--- src/rtl/forwarding_scoreboard.sv ---
// Purpose: multi-lane operand forwarding select plus per-register busy scoreboard with stall counter.
// Latency: forward selects and src_stall are combinational; scoreboard and stall_count update on the next edge.
// Backpressure: none taken; src_stall is advisory only and never holds the scoreboard countdown.
module forwarding_scoreboard #(
    parameter int NUM_REGISTERS_LOG2 = 5,
    parameter int LANES              = 2,
    parameter int MAX_LAT            = 4,
    parameter int CW                 = $clog2(MAX_LAT + 1),
    parameter int FWD_W              = $clog2(2 * LANES + 1),
    parameter int FIRST_W            = (LANES > 1) ? $clog2(LANES) : 1
) (
    input  logic                                clk,
    input  logic                                reset,
    input  logic                                flush,
    input  logic [LANES-1:0]                    issue_valid,
    input  logic [LANES*NUM_REGISTERS_LOG2-1:0] issue_rd,
    input  logic [LANES*CW-1:0]                 issue_lat,
    input  logic [LANES*NUM_REGISTERS_LOG2-1:0] id_ex_rs,
    input  logic [LANES*NUM_REGISTERS_LOG2-1:0] id_ex_rt,
    input  logic [LANES*NUM_REGISTERS_LOG2-1:0] ex_mem_rd,
    input  logic [LANES*NUM_REGISTERS_LOG2-1:0] mem_wb_rd,
    input  logic [LANES-1:0]                    ex_mem_reg_write,
    input  logic [LANES-1:0]                    mem_wb_reg_write,
    input  logic [FIRST_W-1:0]                  ex_mem_first,
    input  logic [FIRST_W-1:0]                  mem_wb_first,
    output logic [LANES*FWD_W-1:0]              forward_a,
    output logic [LANES*FWD_W-1:0]              forward_b,
    output logic [LANES-1:0]                    src_stall,
    output logic [15:0]                         stall_count
);

    localparam int RW   = NUM_REGISTERS_LOG2;
    localparam int NREG = 1 << RW;
    localparam logic [CW-1:0] LAT_CAP = CW'(MAX_LAT);

    // Busy countdown per architectural register; entry 0 is forced to zero.
    logic [CW-1:0] busy_q [NREG];
    logic [CW-1:0] busy_d [NREG];

    // Youngest lane in one stage writing src, walking oldest->youngest from first; -1 if none.
    function automatic int youngest_match(
        input logic [RW-1:0]       src,
        input logic [LANES*RW-1:0] rd_vec,
        input logic [LANES-1:0]    we_vec,
        input logic [FIRST_W-1:0]  first
    );
        int hit;
        int lane;
        hit = -1;
        for (int j = 0; j < LANES; j++) begin
            lane = (int'(first) + j) % LANES;
            if (src != '0 && we_vec[lane] && rd_vec[lane*RW +: RW] == src) begin
                hit = lane;
            end
        end
        return hit;
    endfunction

    // The nearer stage (ex_mem) always wins over mem_wb.
    function automatic logic [FWD_W-1:0] fwd_encode(input int ex_hit, input int wb_hit);
        logic [FWD_W-1:0] sel;
        sel = '0;
        if (ex_hit >= 0) begin
            sel = FWD_W'(1 + ex_hit);
        end else if (wb_hit >= 0) begin
            sel = FWD_W'(1 + LANES + wb_hit);
        end
        return sel;
    endfunction

    function automatic logic [CW-1:0] clamp_lat(input logic [CW-1:0] lat);
        return (lat > LAT_CAP) ? LAT_CAP : lat;
    endfunction

    // Per-lane forward selects for both source operands, purely from current inputs.
    always_comb begin
        forward_a = '0;
        forward_b = '0;
        for (int k = 0; k < LANES; k++) begin
            forward_a[k*FWD_W +: FWD_W] = fwd_encode(
                youngest_match(id_ex_rs[k*RW +: RW], ex_mem_rd, ex_mem_reg_write, ex_mem_first),
                youngest_match(id_ex_rs[k*RW +: RW], mem_wb_rd, mem_wb_reg_write, mem_wb_first));
            forward_b[k*FWD_W +: FWD_W] = fwd_encode(
                youngest_match(id_ex_rt[k*RW +: RW], ex_mem_rd, ex_mem_reg_write, ex_mem_first),
                youngest_match(id_ex_rt[k*RW +: RW], mem_wb_rd, mem_wb_reg_write, mem_wb_first));
        end
    end

    // Next scoreboard state: decrement, then issue loads (higher lane last so it wins), flush overrides all.
    always_comb begin
        for (int r = 0; r < NREG; r++) begin
            busy_d[r] = (busy_q[r] != '0) ? busy_q[r] - CW'(1) : '0;
        end
        for (int k = 0; k < LANES; k++) begin
            if (issue_valid[k] && issue_rd[k*RW +: RW] != '0) begin
                busy_d[issue_rd[k*RW +: RW]] = clamp_lat(issue_lat[k*CW +: CW]);
            end
        end
        if (flush) begin
            for (int r = 0; r < NREG; r++) begin
                busy_d[r] = '0;
            end
        end
        busy_d[0] = '0;
    end

    // Scoreboard register file.
    always_ff @(posedge clk or posedge reset) begin
        if (reset) begin
            for (int r = 0; r < NREG; r++) begin
                busy_q[r] <= '0;
            end
        end else begin
            for (int r = 0; r < NREG; r++) begin
                busy_q[r] <= busy_d[r];
            end
        end
    end

    // A lane stalls when either source still has a pending producer in registered state.
    always_comb begin
        src_stall = '0;
        for (int k = 0; k < LANES; k++) begin
            src_stall[k] = (busy_q[id_ex_rs[k*RW +: RW]] != '0) ||
                           (busy_q[id_ex_rt[k*RW +: RW]] != '0);
        end
    end

    // Saturating count of cycles in which any lane is stalled outside a flush.
    always_ff @(posedge clk or posedge reset) begin
        if (reset) begin
            stall_count <= '0;
        end else if ((|src_stall) && !flush && stall_count != 16'hFFFF) begin
            stall_count <= stall_count + 16'd1;
        end
    end

endmodule

--- config.mk ---
export PLATFORM = ihp-sg13g2
export DESIGN_NAME = forwarding_scoreboard
export DESIGN_NICKNAME = d
export VERILOG_FILES = /design/src/rtl/forwarding_scoreboard.sv
export SDC_FILE = /design/constraint.sdc
export NUM_CORES = 1
export LEC_CHECK = 0
export BUFFER_PORTS_ARGS = -buffer_cell sg13g2_buf_2
export CORE_MARGIN = 25
export CORE_UTILIZATION = 60
export CTS_CLUSTER_DIAMETER = 40
export CTS_CLUSTER_SIZE = 4
export DETAILED_ROUTE_END_ITERATION = 16
export PLACE_DENSITY = 0.82
export SYNTH_ARGS = -nofsm -noshare
export SYNTH_HDL_FRONTEND = slang
export SYNTH_SLANG_ARGS = --single-unit
--- constraint.sdc ---
create_clock -name clk -period 7.4 [get_ports clk]
set_clock_uncertainty 0.2 [all_clocks]
set_input_delay 1.48 -clock clk [delete_from_list [all_inputs] [get_ports clk]]
set_output_delay 1.48 -clock clk [all_outputs]
set_load 0.1 [all_outputs]
Word level (Yosys, flattened, before mapping)
Index checks and enable logic that the tools add are counted.
{"block": "op_classes", "add_sub_neg": 42, "mul": 4, "magnitude_cmp": 22, "eq_ne": 17, "shift": 4, "muxes": 88, "bitwise": 8, "n_reduce_logical": 83}
{"operator": "32-bit 2-to-1 mux", "count": 16}
{"operator": "32-bit by 1-bit >= comparator with 1-bit output (second input constant)", "count": 8}
{"operator": "96-bit bitwise mux", "count": 2}
{"operator": "93-bit 2-to-1 mux", "count": 2}
{"operator": "3-bit 2-to-1 mux", "count": 51}
{"operator": "3-bit nonzero test", "count": 35}
{"operator": "96-bit 2-to-1 mux", "count": 1}
{"operator": "3-bit by 1-bit subtractor with 3-bit output (second input constant)", "count": 31}
{"operator": "5-bit equality test", "count": 16}
{"operator": "3-bit binary-select mux with 5-bit select", "count": 4}
{"operator": "1-bit logical AND", "count": 38}
{"operator": "6-bit >= comparator (second input constant)", "count": 6}
{"operator": "5-bit NOT with 6-bit output", "count": 6}
{"operator": "3-bit demux with 5-bit select", "count": 2}
{"operator": "5-bit nonzero test", "count": 6}
{"operator": "10-bit by 5-bit indexed part select with 5-bit output", "count": 2}
{"operator": "10-bit by 6-bit indexed part select with 5-bit output", "count": 2}
{"operator": "16-bit by 1-bit adder with 16-bit output (second input constant)", "count": 1}
{"operator": "16-bit != test (second input constant)", "count": 1}
{"operator": "2-bit by 3-bit adder with 3-bit output (first input constant)", "count": 4}
{"operator": "3-bit adder (first input constant)", "count": 4}
{"operator": "6-bit by 1-bit less-than comparator with 1-bit output (second input constant)", "count": 2}
{"operator": "2-bit by 4-bit multiplier with 6-bit output (second input constant)", "count": 2}
{"operator": "1-bit 2-to-1 mux", "count": 10}
{"operator": "other kinds (9)", "count": 16}
{"block": "totals", "reg_bits": 109, "in_bits": 67, "out_inout_bits": 30}

Depth between registers and ports, before layout
Gate-level depths: netlist of run 1.
{"block": "depth", "ltp_word": 11, "mapped_depth": 12, "mapped_depth_nobuf": 8}

Worst setup path after synthesis of run 1
No wires, ideal clock.
{"block": "synth_timing", "path_kind": "in2out", "from": "input ex_mem_first", "to": "output forward_a[3]", "arrival_ns": 3.051, "required_time_ns": 5.720, "path_slack_ns": 2.669, "stages": 10, "path_buffers": 3, "path_cell_list": "buf_8 mux2_1 buf_8 xnor2_1 nand4_1 nor4_1 or2_1 buf_2 nor2_2 a21oi_1"}
{"block": "synth_between", "elab_chain_len": 9}
{"item": "from (decl)", "line": "24", "source": "input logic [FIRST_W-1:0] ex_mem_first,"}
{"item": "1-bit adder", "line": "51", "source": "lane = (int'(first) + j) % LANES;"}
{"item": "1-bit bitwise AND (no source line) / 1-bit 2-to-1 mux (equally long branches)"}
{"item": "2-bit by 4-bit multiplier with 6-bit output / 1-bit 2-to-1 mux (equally long branches)", "line": "52", "source": "if (src != '0 && we_vec[lane] && rd_vec[lane*RW +: RW] == src) begin"}
{"item": "10-bit by 6-bit indexed part select with 5-bit output / 1-bit 2-to-1 mux (equally long branches)", "line": "52"}
{"item": "5-bit equality test / 1-bit logical AND (equally long branches)", "line": "52"}
{"item": "1-bit logical AND", "line": "52"}
{"item": "32-bit 2-to-1 mux (*)", "line": "52"}
{"item": "32-bit by 1-bit >= comparator with 1-bit output / 2-bit by 3-bit adder with 3-bit output (equally long branches)", "line": "63, 64"}
{"item": "3-bit 2-to-1 mux (*)", "line": "63", "source": "if (ex_hit >= 0) begin"}
{"item": "to (decl)", "line": "26", "source": "output logic [LANES*FWD_W-1:0] forward_a,"}
Mark *: on every way between the ends. The rest lies on a longest branch, timed or not. The select of a mux whose other input is x is not followed.

Worst setup path in the final report of run 1
{"block": "layout_timing", "from": "input mem_wb_first", "to": "output forward_a[3]"}
{"block": "layout_between", "elab_chain_len": 10}
{"item": "from (decl)", "line": "25", "source": "input logic [FIRST_W-1:0] mem_wb_first,"}
{"item": "1-bit adder", "line": "51"}
{"item": "1-bit bitwise AND (no source line) / 1-bit 2-to-1 mux (equally long branches)"}
{"item": "2-bit by 4-bit multiplier with 6-bit output / 1-bit 2-to-1 mux (equally long branches)", "line": "52"}
{"item": "10-bit by 6-bit indexed part select with 5-bit output / 1-bit 2-to-1 mux (equally long branches)", "line": "52"}
{"item": "5-bit equality test / 1-bit logical AND (equally long branches)", "line": "52"}
{"item": "1-bit logical AND", "line": "52"}
{"item": "32-bit 2-to-1 mux (*)", "line": "52"}
{"item": "32-bit by 1-bit >= comparator with 1-bit output / 3-bit adder (equally long branches)", "line": "65, 66"}
{"item": "3-bit 2-to-1 mux (*)", "line": "65", "source": "end else if (wb_hit >= 0) begin"}
{"item": "3-bit 2-to-1 mux (*)", "line": "63"}
Marks and branches as above.

==> impl_metrics.py, run 1 <==
metrics = {
    "run_status": {
        "outcome": "complete, but fails checks",
        "failed_checks": "fanout limit",
    },
    "grt": {
        "grt_start_max_net_pins": 17,
        "grt_pass1_vias": 9267,
        "grtUsageTotal_pct": 10.4,
        "grt_first_pass_wirelength_um": 63000,
        "antenna_violations_before_repair": 0,
        "grt.overflow.total": 0,
    },
    "floorplanning": {
        "tap-cell-count": 0,
        "die_area_mm2": 0.0512,
        "starting_utilization_of_the_core_area_pct": 61.1,
        "row_count": 46,
        "dieWidth_um": 226,
        "die_h_um": 226,
        "core-area_mm2": 0.0305,
        "num_io_pins": 97,
    },
    "sta": {
        "period_share_pct": 66.5,
        "final_count_of_hold_timing_violations": 0,
        "fin_hold_ws_ns": 0.0902,
        "timing.setup.tns_ns": 0,
        "grt_setup_unrepaired": "false",
        "slew_headroom_pct": 77.0,
        "maxSlewViolCount": 0,
        "timing.final.setup_violations": 0,
        "timing.fmax_mhz": 203,
        "max_slew.worst_pin.slew_ns": 0.576,
        "drv_fanout": 1,
        "minimum_period_implied_by_the_final_worst_setup_slack_ns": 4.92,
        "setup_ws_ns": 2.48,
    },
    "cells_and_area": {
        "final_nets": 1478,
        "antenna-diode-count": 0,
        "utilization_pct": 63.5,
        "syn2layout_area_growth_pct": 3.93,
        "ratio_of_cells_with_drive_above_1_in_the_final_layout_pct": 11.5,
        "finalInstanceArea_mm2": 0.0194,
        "fill_cells": 1587,
    },
    "yosys": {
        "dominant_combinational_cell_family_by_area_after_synthesis": "simple AND/OR/NAND/NOR gates",
        "synth_simple_gate_area_share_pct": 28.1,
        "synth-main-ff-cell": "sg13g2_dfrbpq_1",
        "post_synth_inst_count": 1332,
        "synth_warnings": 1,
        "synthDominantCellAreaShare_pct": 28.6,
        "synth_compound_area_share_pct": 11.7,
        "mappedNetlistArea_mm2": 0.0187,
        "ys_seq_elements": 109,
        "syn_area_per_cell_um2": 14.0,
        "synth.mux.area_fraction_pct": 13.9,
        "synth.net_count": 1399,
        "largest_area_contributor_in_the_synthesized_netlist": "sg13g2_dfrbpq_1",
        "ys_seq_area_share_pct": 28.6,
        "synth.distinct_cells": 39,
        "synth.top_cells.by_area": "sg13g2_dfrbpq_1 (29%), sg13g2_nor2_1 (11%), sg13g2_mux2_1 (11%)",
        "post_synth_xor_area_fraction_pct": 7.55,
    },
    "clock_network": {
        "clock_tree.root_cell": "sg13g2_buf_8",
        "ctsResizeCount": 0,
        "post-cts-setup-buffer-count": 0,
        "clkTransAtPathRegs_ns": 0.03,
        "postCtsHoldBufs": 0,
        "cts_buffers": 17,
        "cts.htree.levels": 4,
        "cts.path.max_buffers": 2,
        "clk-insertion-delay-late_ns": 0.30,
        "cts_tree": "built",
        "cts_sinks": 109,
    },
    "critical_path": {
        "worst-path-max-fanout": 8,
        "critical_path_arrival_ns": 3.24,
        "timing.critical_path.slowest_stage_cell": "sg13g2_mux2_1",
        "worstPathCellList": "buf_2 -> buf_1 -> buf_1 -> mux2_1 -> xnor2_1 -> nand4_1 -> nor4_1 -> nor2b_1 -> mux2_1 -> nor2_2 -> a21oi_1 -> buf_2",
        "bufs_and_invs_on_worst_path": 4,
        "critical-path-max-stage-delay_ns": 0.27,
        "critical_path.top_delay_family": "buffers and inverters",
        "criticalPathCategory": "in2out",
        "worstSetupEndpointType": "output port",
        "setup.worst_path.start_class": "input pin",
        "worstPathRequired_ns": 5.72,
    },
    "run": {
        "max-cap-violations": 0,
    },
    "placement": {
        "dp_hpwl_um": 32300,
        "post_placement_setup_slack_ns": 2.50,
        "port_buffers": 96,
        "gp_congestion": 0.554,
        "placed_inst_area_mm2": 0.0186,
    },
    "routing": {
        "drt_first_iter_violations": 795,
        "detail_route.first_pass.iterations": 5,
        "via_count": 9806,
        "avgRoutedWirePerCell_um": 29.1,
        "wirelength_um": 41100,
        "post_drt_via_cell_ratio": 6.94,
        "drt_drc_violations_left": 0,
        "final_antenna_net_count": 0,
    },
    "pwr": {
        "vdd.ir_drop.worst_mv": 1.60,
        "cellPowerDensity_mw_per_mm2": 83.9,
        "leakagePower_nw": 801,
    },
    "worst_hold_path": {
        "holdCritPathClass": "reg2reg",
    },
}
## state kept, by name, indices dropped and copies added (netlist names)
name	flops
busy_q	93
stall_count	16
## layout by cell type (no fill, tap or decap), types with 2 or more instances in the layout
master / synthesis / final
sg13g2_nor3_1: 82 / 82
sg13g2_xor2_1: 2 / 2
sg13g2_inv_4: 2 / 2
sg13g2_nor2_1: 282 / 282
sg13g2_or2_1: 7 / 7
sg13g2_nand4_1: 32 / 32
sg13g2_a221oi_1: 11 / 11
sg13g2_nand2_1: 31 / 31
sg13g2_and2_1: 9 / 9
sg13g2_a21oi_1: 153 / 153
sg13g2_nor4_2: 8 / 8
sg13g2_o21ai_1: 48 / 48
sg13g2_xnor2_1: 95 / 95
sg13g2_nand3b_1: 10 / 10
sg13g2_buf_1: 58 / 90
sg13g2_mux4_1: 12 / 12
sg13g2_a22oi_1: 17 / 17
sg13g2_and3_1: 2 / 2
sg13g2_and4_1: 3 / 3
sg13g2_buf_2: 19 / 96
sg13g2_mux2_2: 9 / 9
sg13g2_inv_1: 49 / 52
sg13g2_nand2b_1: 22 / 22
sg13g2_or3_1: 3 / 3
sg13g2_buf_16: 2 / 16
sg13g2_nand3_1: 19 / 19
sg13g2_dfrbpq_1: 109 / 109
sg13g2_nor4_1: 24 / 24
sg13g2_nor3_2: 27 / 27
sg13g2_mux2_1: 108 / 108
sg13g2_nor2b_1: 24 / 24
## path summary, 6_finish.rpt
kind                                             from                    endpoint  slack [ns]  cells after the start
min in group asynchronous                       reset  stall_count[2]$_DFFE_PP0P_        1.32                      2
max in group asynchronous                       reset        busy_q[76]$_DFF_PP0_        4.68                      6
max                                      mem_wb_first                forward_a[3]        2.48                     12
max reg2reg                      busy_q[13]$_DFF_PP0_  stall_count[6]$_DFFE_PP0P_        5.13                     10
min                        stall_count[6]$_DFFE_PP0P_  stall_count[6]$_DFFE_PP0P_        0.09                      1
min reg2reg                stall_count[6]$_DFFE_PP0P_  stall_count[6]$_DFFE_PP0P_        0.09                      1
## final cells by class
class	instances	area (um2)	area share, %
sequential	109	5340	27.5
clock inverter	3	16.3	0.0842
multi-input combinational	1044	11400	59.0
clock buffer	17	749	3.86
inverter	53	330	1.70
timing repair buffer	186	1520	7.86
## metal layers
layer   GRT usage (%)  wire length, um  up-vias
Metal5              0               70        -
Metal4          0.444             2830       10
Metal3           16.5            18300      408
Metal2           25.8            19900     4572
Metal1              -                -     4816
## kinds of logic after synthesis
| kind of cell | Yosys count |
|---|---|
| buffers and inverters | 179 |
| flip-flops | 109 |
| AND/OR/NAND/NOR | 588 |
| multiplexers | 129 |
| XOR/XNOR | 97 |
| AO/OA/AOI/OAI | 230 |
## metrics by stage
step           cells  total power [mW]
5_1_grt         1412              1.67
6_report        1412              1.63
4_1_cts         1412              1.63
3_5_place_dp    1392              1.14
3_3_place_gp    1392              1.13
2_1_floorplan   1332              1.08
## synthesized netlist by cell type, drive strengths merged, types with 2 or more instances
cell	number
a21oi	153
a221oi	11
a22oi	17
and2	9
and3	2
and4	3
buf	126
dfrbpq	109
inv	53
mux2	117
mux4	12
nand2	32
nand2b	22
nand3	19
nand3b	10
nand4	32
nor2	283
nor2b	24
nor3	109
nor4	32
o21ai	48
or2	7
or3	3
xnor2	95
xor2	2
## where the power goes
part	switching [mW]	internal [mW]
Clock	0.170	0.325
Combinational	0.197	0.0933
Sequential	0.0150	0.827
Total	0.382	1.24
No activity file was read; power rests on OpenSTA's default activity.
==> inputs of run 2 (changes only) <==
--- a/config.mk
+++ b/config.mk
@@ -5,13 +5,14 @@
 export SDC_FILE = /design/constraint.sdc
 export NUM_CORES = 1
 export LEC_CHECK = 0
+export ABC_AREA = 1
 export BUFFER_PORTS_ARGS = -buffer_cell sg13g2_buf_2
 export CORE_MARGIN = 25
-export CORE_UTILIZATION = 60
+export CORE_UTILIZATION = 56
 export CTS_CLUSTER_DIAMETER = 40
 export CTS_CLUSTER_SIZE = 4
 export DETAILED_ROUTE_END_ITERATION = 16
-export PLACE_DENSITY = 0.82
+export PLACE_DENSITY = 0.8
 export SYNTH_ARGS = -nofsm -noshare
 export SYNTH_HDL_FRONTEND = slang
 export SYNTH_SLANG_ARGS = --single-unit
==> constraint.sdc (replaced) <==
create_clock -name clk -period 3.9 [get_ports clk]
set_clock_uncertainty 0.2 [all_clocks]
set_input_delay 0.78 -clock clk [delete_from_list [all_inputs] [get_ports clk]]
set_output_delay 0.78 -clock clk [all_outputs]
set_load 0.1 [all_outputs]
==> run 2 against run 1 <==
Against the previous run: critical path type unchanged; sequential share of layout area grew 0.11 points; largest cell class unchanged; wire length increased by 12%; via count increased by 13%; the run still ends with fanout limit unresolved.
==> impl_metrics.py, run 2 <==
metrics = {
    "sta": {
        "drv_fanout": 1,
        "timing.final.setup_violations": 0,
        "grt_setup_unrepaired": "false",
        "maxSlewViolCount": 0,
        "max_slew.worst_pin.slew_ns": 0.544,
        "final_count_of_hold_timing_violations": 0,
        "timing.setup.tns_ns": 0,
        "period_share_pct": 87.7,
        "timing.fmax_mhz": 293,
        "minimum_period_implied_by_the_final_worst_setup_slack_ns": 3.42,
        "slew_headroom_pct": 78.3,
        "fin_hold_ws_ns": 0.100,
    },
    "routing": {
        "wirelength_um": 45900,
        "drt_drc_violations_left": 0,
        "routed-wl-metal4_um": 4080,
        "drt_first_iter_violations": 958,
        "detail_route.first_pass.iterations": 5,
        "metal2Wirelength_um": 21700,
        "dr_wl_metal3_um": 20000,
        "via_count": 11100,
        "final_antenna_net_count": 0,
        "post_drt_via_cell_ratio": 6.67,
        "avgRoutedWirePerCell_um": 27.6,
    },
    "clock_network": {
        "cts_sinks": 109,
        "cts_tree": "built",
        "cts_buffers": 17,
        "clkTransAtPathRegs_ns": 0.03,
        "clk-insertion-delay-late_ns": 0.30,
        "cts.htree.levels": 4,
        "postCtsHoldBufs": 0,
        "clock_tree.root_cell": "sg13g2_buf_8",
        "cts.path.max_buffers": 2,
        "ctsResizeCount": 0,
        "post-cts-setup-buffer-count": 0,
    },
    "grt": {
        "grt_start_max_net_pins": 17,
        "antenna_violations_before_repair": 0,
        "grtUsageTotal_pct": 11.6,
        "grt.overflow.total": 0,
        "grt_first_pass_wirelength_um": 70100,
        "grt_pass1_vias": 10400,
    },
    "floorplanning": {
        "row_count": 46,
        "die_area_mm2": 0.0519,
        "num_io_pins": 97,
        "core-area_mm2": 0.0308,
        "starting_utilization_of_the_core_area_pct": 57.4,
        "tap-cell-count": 0,
        "die_h_um": 228,
        "dieWidth_um": 228,
    },
    "pwr": {
        "cellPowerDensity_mw_per_mm2": 160,
        "vdd.ir_drop.worst_mv": 16.7,
        "leakagePower_nw": 794,
    },
    "cells_and_area": {
        "largest_registers_ranked_by_flip_flop_count": "busy_q: 93 flops, stall_count: 16 flops",
        "max_flop_register": "busy_q",
        "largest_register_ff_count": 93,
        "final_nets": 1729,
        "syn2layout_area_growth_pct": 9.17,
        "ratio_of_cells_with_drive_above_1_in_the_final_layout_pct": 8.30,
        "antenna-diode-count": 0,
        "leading_cell_types_in_the_layout_fill_and_taps_excluded": "sg13g2_nand2_1 (250), sg13g2_nor2_1 (209), sg13g2_inv_1 (207)",
        "mostFrequentLayoutCell": "sg13g2_nand2_1",
        "finalInstanceArea_mm2": 0.0193,
    },
    "yosys": {
        "synth_warnings": 1,
        "most_common_cell_in_the_netlist": "sg13g2_nand2_1",
        "ys_seq_area_share_pct": 30.2,
        "mappedNetlistArea_mm2": 0.0177,
        "synth-main-ff-cell": "sg13g2_dfrbpq_1",
        "syn_area_per_cell_um2": 11.5,
        "synth.distinct_cells": 29,
        "post_synth_most_frequent_cells": "sg13g2_nand2_1 (250), sg13g2_nor2_1 (209), sg13g2_inv_1 (204)",
        "ys_seq_elements": 109,
        "synth.top_cells.by_area": "sg13g2_dfrbpq_1 (30%), sg13g2_nand2_1 (10%), sg13g2_nor2_1 (8.6%)",
        "synthDominantCellAreaShare_pct": 30.2,
        "synth.net_count": 1606,
        "largest_area_contributor_in_the_synthesized_netlist": "sg13g2_dfrbpq_1",
        "post_synth_inst_count": 1539,
    },
    "worst_hold_path": {
        "holdCritPathClass": "reg2reg",
    },
    "critical_path": {
        "regToRegSetupSlack_ns": 1.43,
        "worstSetupEndpointType": "output port",
        "critical_path_arrival_ns": 2.44,
        "worstPathRequired_ns": 2.92,
        "worst-path-max-fanout": 8,
        "setup.worst_path.start_class": "input pin",
        "criticalPathCategory": "in2out",
    },
    "run": {
        "max-cap-violations": 0,
    },
    "run_status": {
        "outcome": "complete, but fails checks",
        "failed_checks": "fanout limit",
    },
    "placement": {
        "gp_congestion": 0.569,
        "placed_inst_area_mm2": 0.0185,
        "dp_hpwl_um": 37100,
        "port_buffers": 96,
    },
}
[run 2: changes by cell type in the layout (fill, tap and decap cells not counted), sizes merged, moves of 11 or more]
cell,previous run,this run
o21ai,48,147
nor4,32,11
nand3,19,68
a21oi,153,164
nor3,109,70
mux2,117,4
buf,203,187
a221oi,11,41
inv,56,207
nor2,283,209
mux4,12,0
nand2,32,272
nand4,32,18
[run 2: final cells by class]
cell class                      count  area, um2
Inverter                          204       1110
Fill cell                        1751      11500
Multi-Input combinational cell   1160      10700
Sequential cell                   109       5340
Clock inverter                      3       16.3
Clock buffer                       17        749
Timing Repair Buffer              170       1410
[run 2: power breakdown]
group          switching, mW  internal (mW)
Sequential            0.0267           1.56
Combinational          0.389          0.163
Clock                  0.324          0.616
Total                  0.740           2.34
[run 2: per-stage QoR]
| step | instances | setup WS (ns) | utilization [%] | power [mW] |
|---|---|---|---|---|
| finish | 1663 | 0.482 | 62.7 | 3.08 |
| CTS | 1663 | 0.538 | 62.7 | 3.08 |
| floorplan | 1539 | 0.425 | - | 2.00 |
| global placement | 1643 | 0.582 | 60.2 | 2.13 |
| detailed placement | 1643 | 0.537 | 60.2 | 2.15 |
| global route | 1663 | 0.345 | 62.7 | 3.17 |
[run 2: worst paths after layout]
check                                            start                     endpoint  depth (start not counted)
setup / recovery                           id_ex_rs[5]                 src_stall[1]                         15
hold / removal             stall_count[15]$_DFFE_PP0P_  stall_count[15]$_DFFE_PP0P_                          1
setup reg to reg            stall_count[0]$_DFFE_PP0P_   stall_count[9]$_DFFE_PP0P_                         11
hold reg to reg            stall_count[15]$_DFFE_PP0P_  stall_count[15]$_DFFE_PP0P_                          1
max in group asynchronous                        reset         busy_q[86]$_DFF_PP0_                          5
min in group asynchronous                        reset   stall_count[3]$_DFFE_PP0P_                          2
[run 2: kinds of logic (layout without fill, tap and decap cells)]
| kind of cell | after synthesis | count (layout) | share of synthesized area (%) |
|---|---|---|---|
| xor+xnor | 102 | 102 | 8.37 |
| mux | 4 | 4 | 0.410 |
| flops | 109 | 109 | 30.2 |
| simple gates | 689 | 689 | 31.5 |
| buf+inv | 270 | 394 | 9.40 |
| compound gates | 365 | 365 | 20.2 |
[run 2: routing by layer]
layer	vias to the layer above	part of all wire, %	track usage, %
Metal2	5032	47	29.0
Metal3	620	44	17.9
Metal5	-	0.23	0
Metal1	5423	-	-
Metal4	16	8.9	0.678
[run 2: critical path, cell delays in order]
cell,delay [ns]
sg13g2_buf_2,0.06
sg13g2_buf_1,0.19
sg13g2_inv_1,0.24
sg13g2_nor2_1,0.33
sg13g2_inv_1,0.13
sg13g2_nor2_1,0.10
sg13g2_nor2_1,0.05
sg13g2_nand3_1,0.04
sg13g2_nand2_1,0.05
sg13g2_nand2_1,0.04
sg13g2_nand2_1,0.05
sg13g2_nand2_1,0.04
sg13g2_nand2_1,0.06
sg13g2_nand2_1,0.06
sg13g2_buf_2,0.22
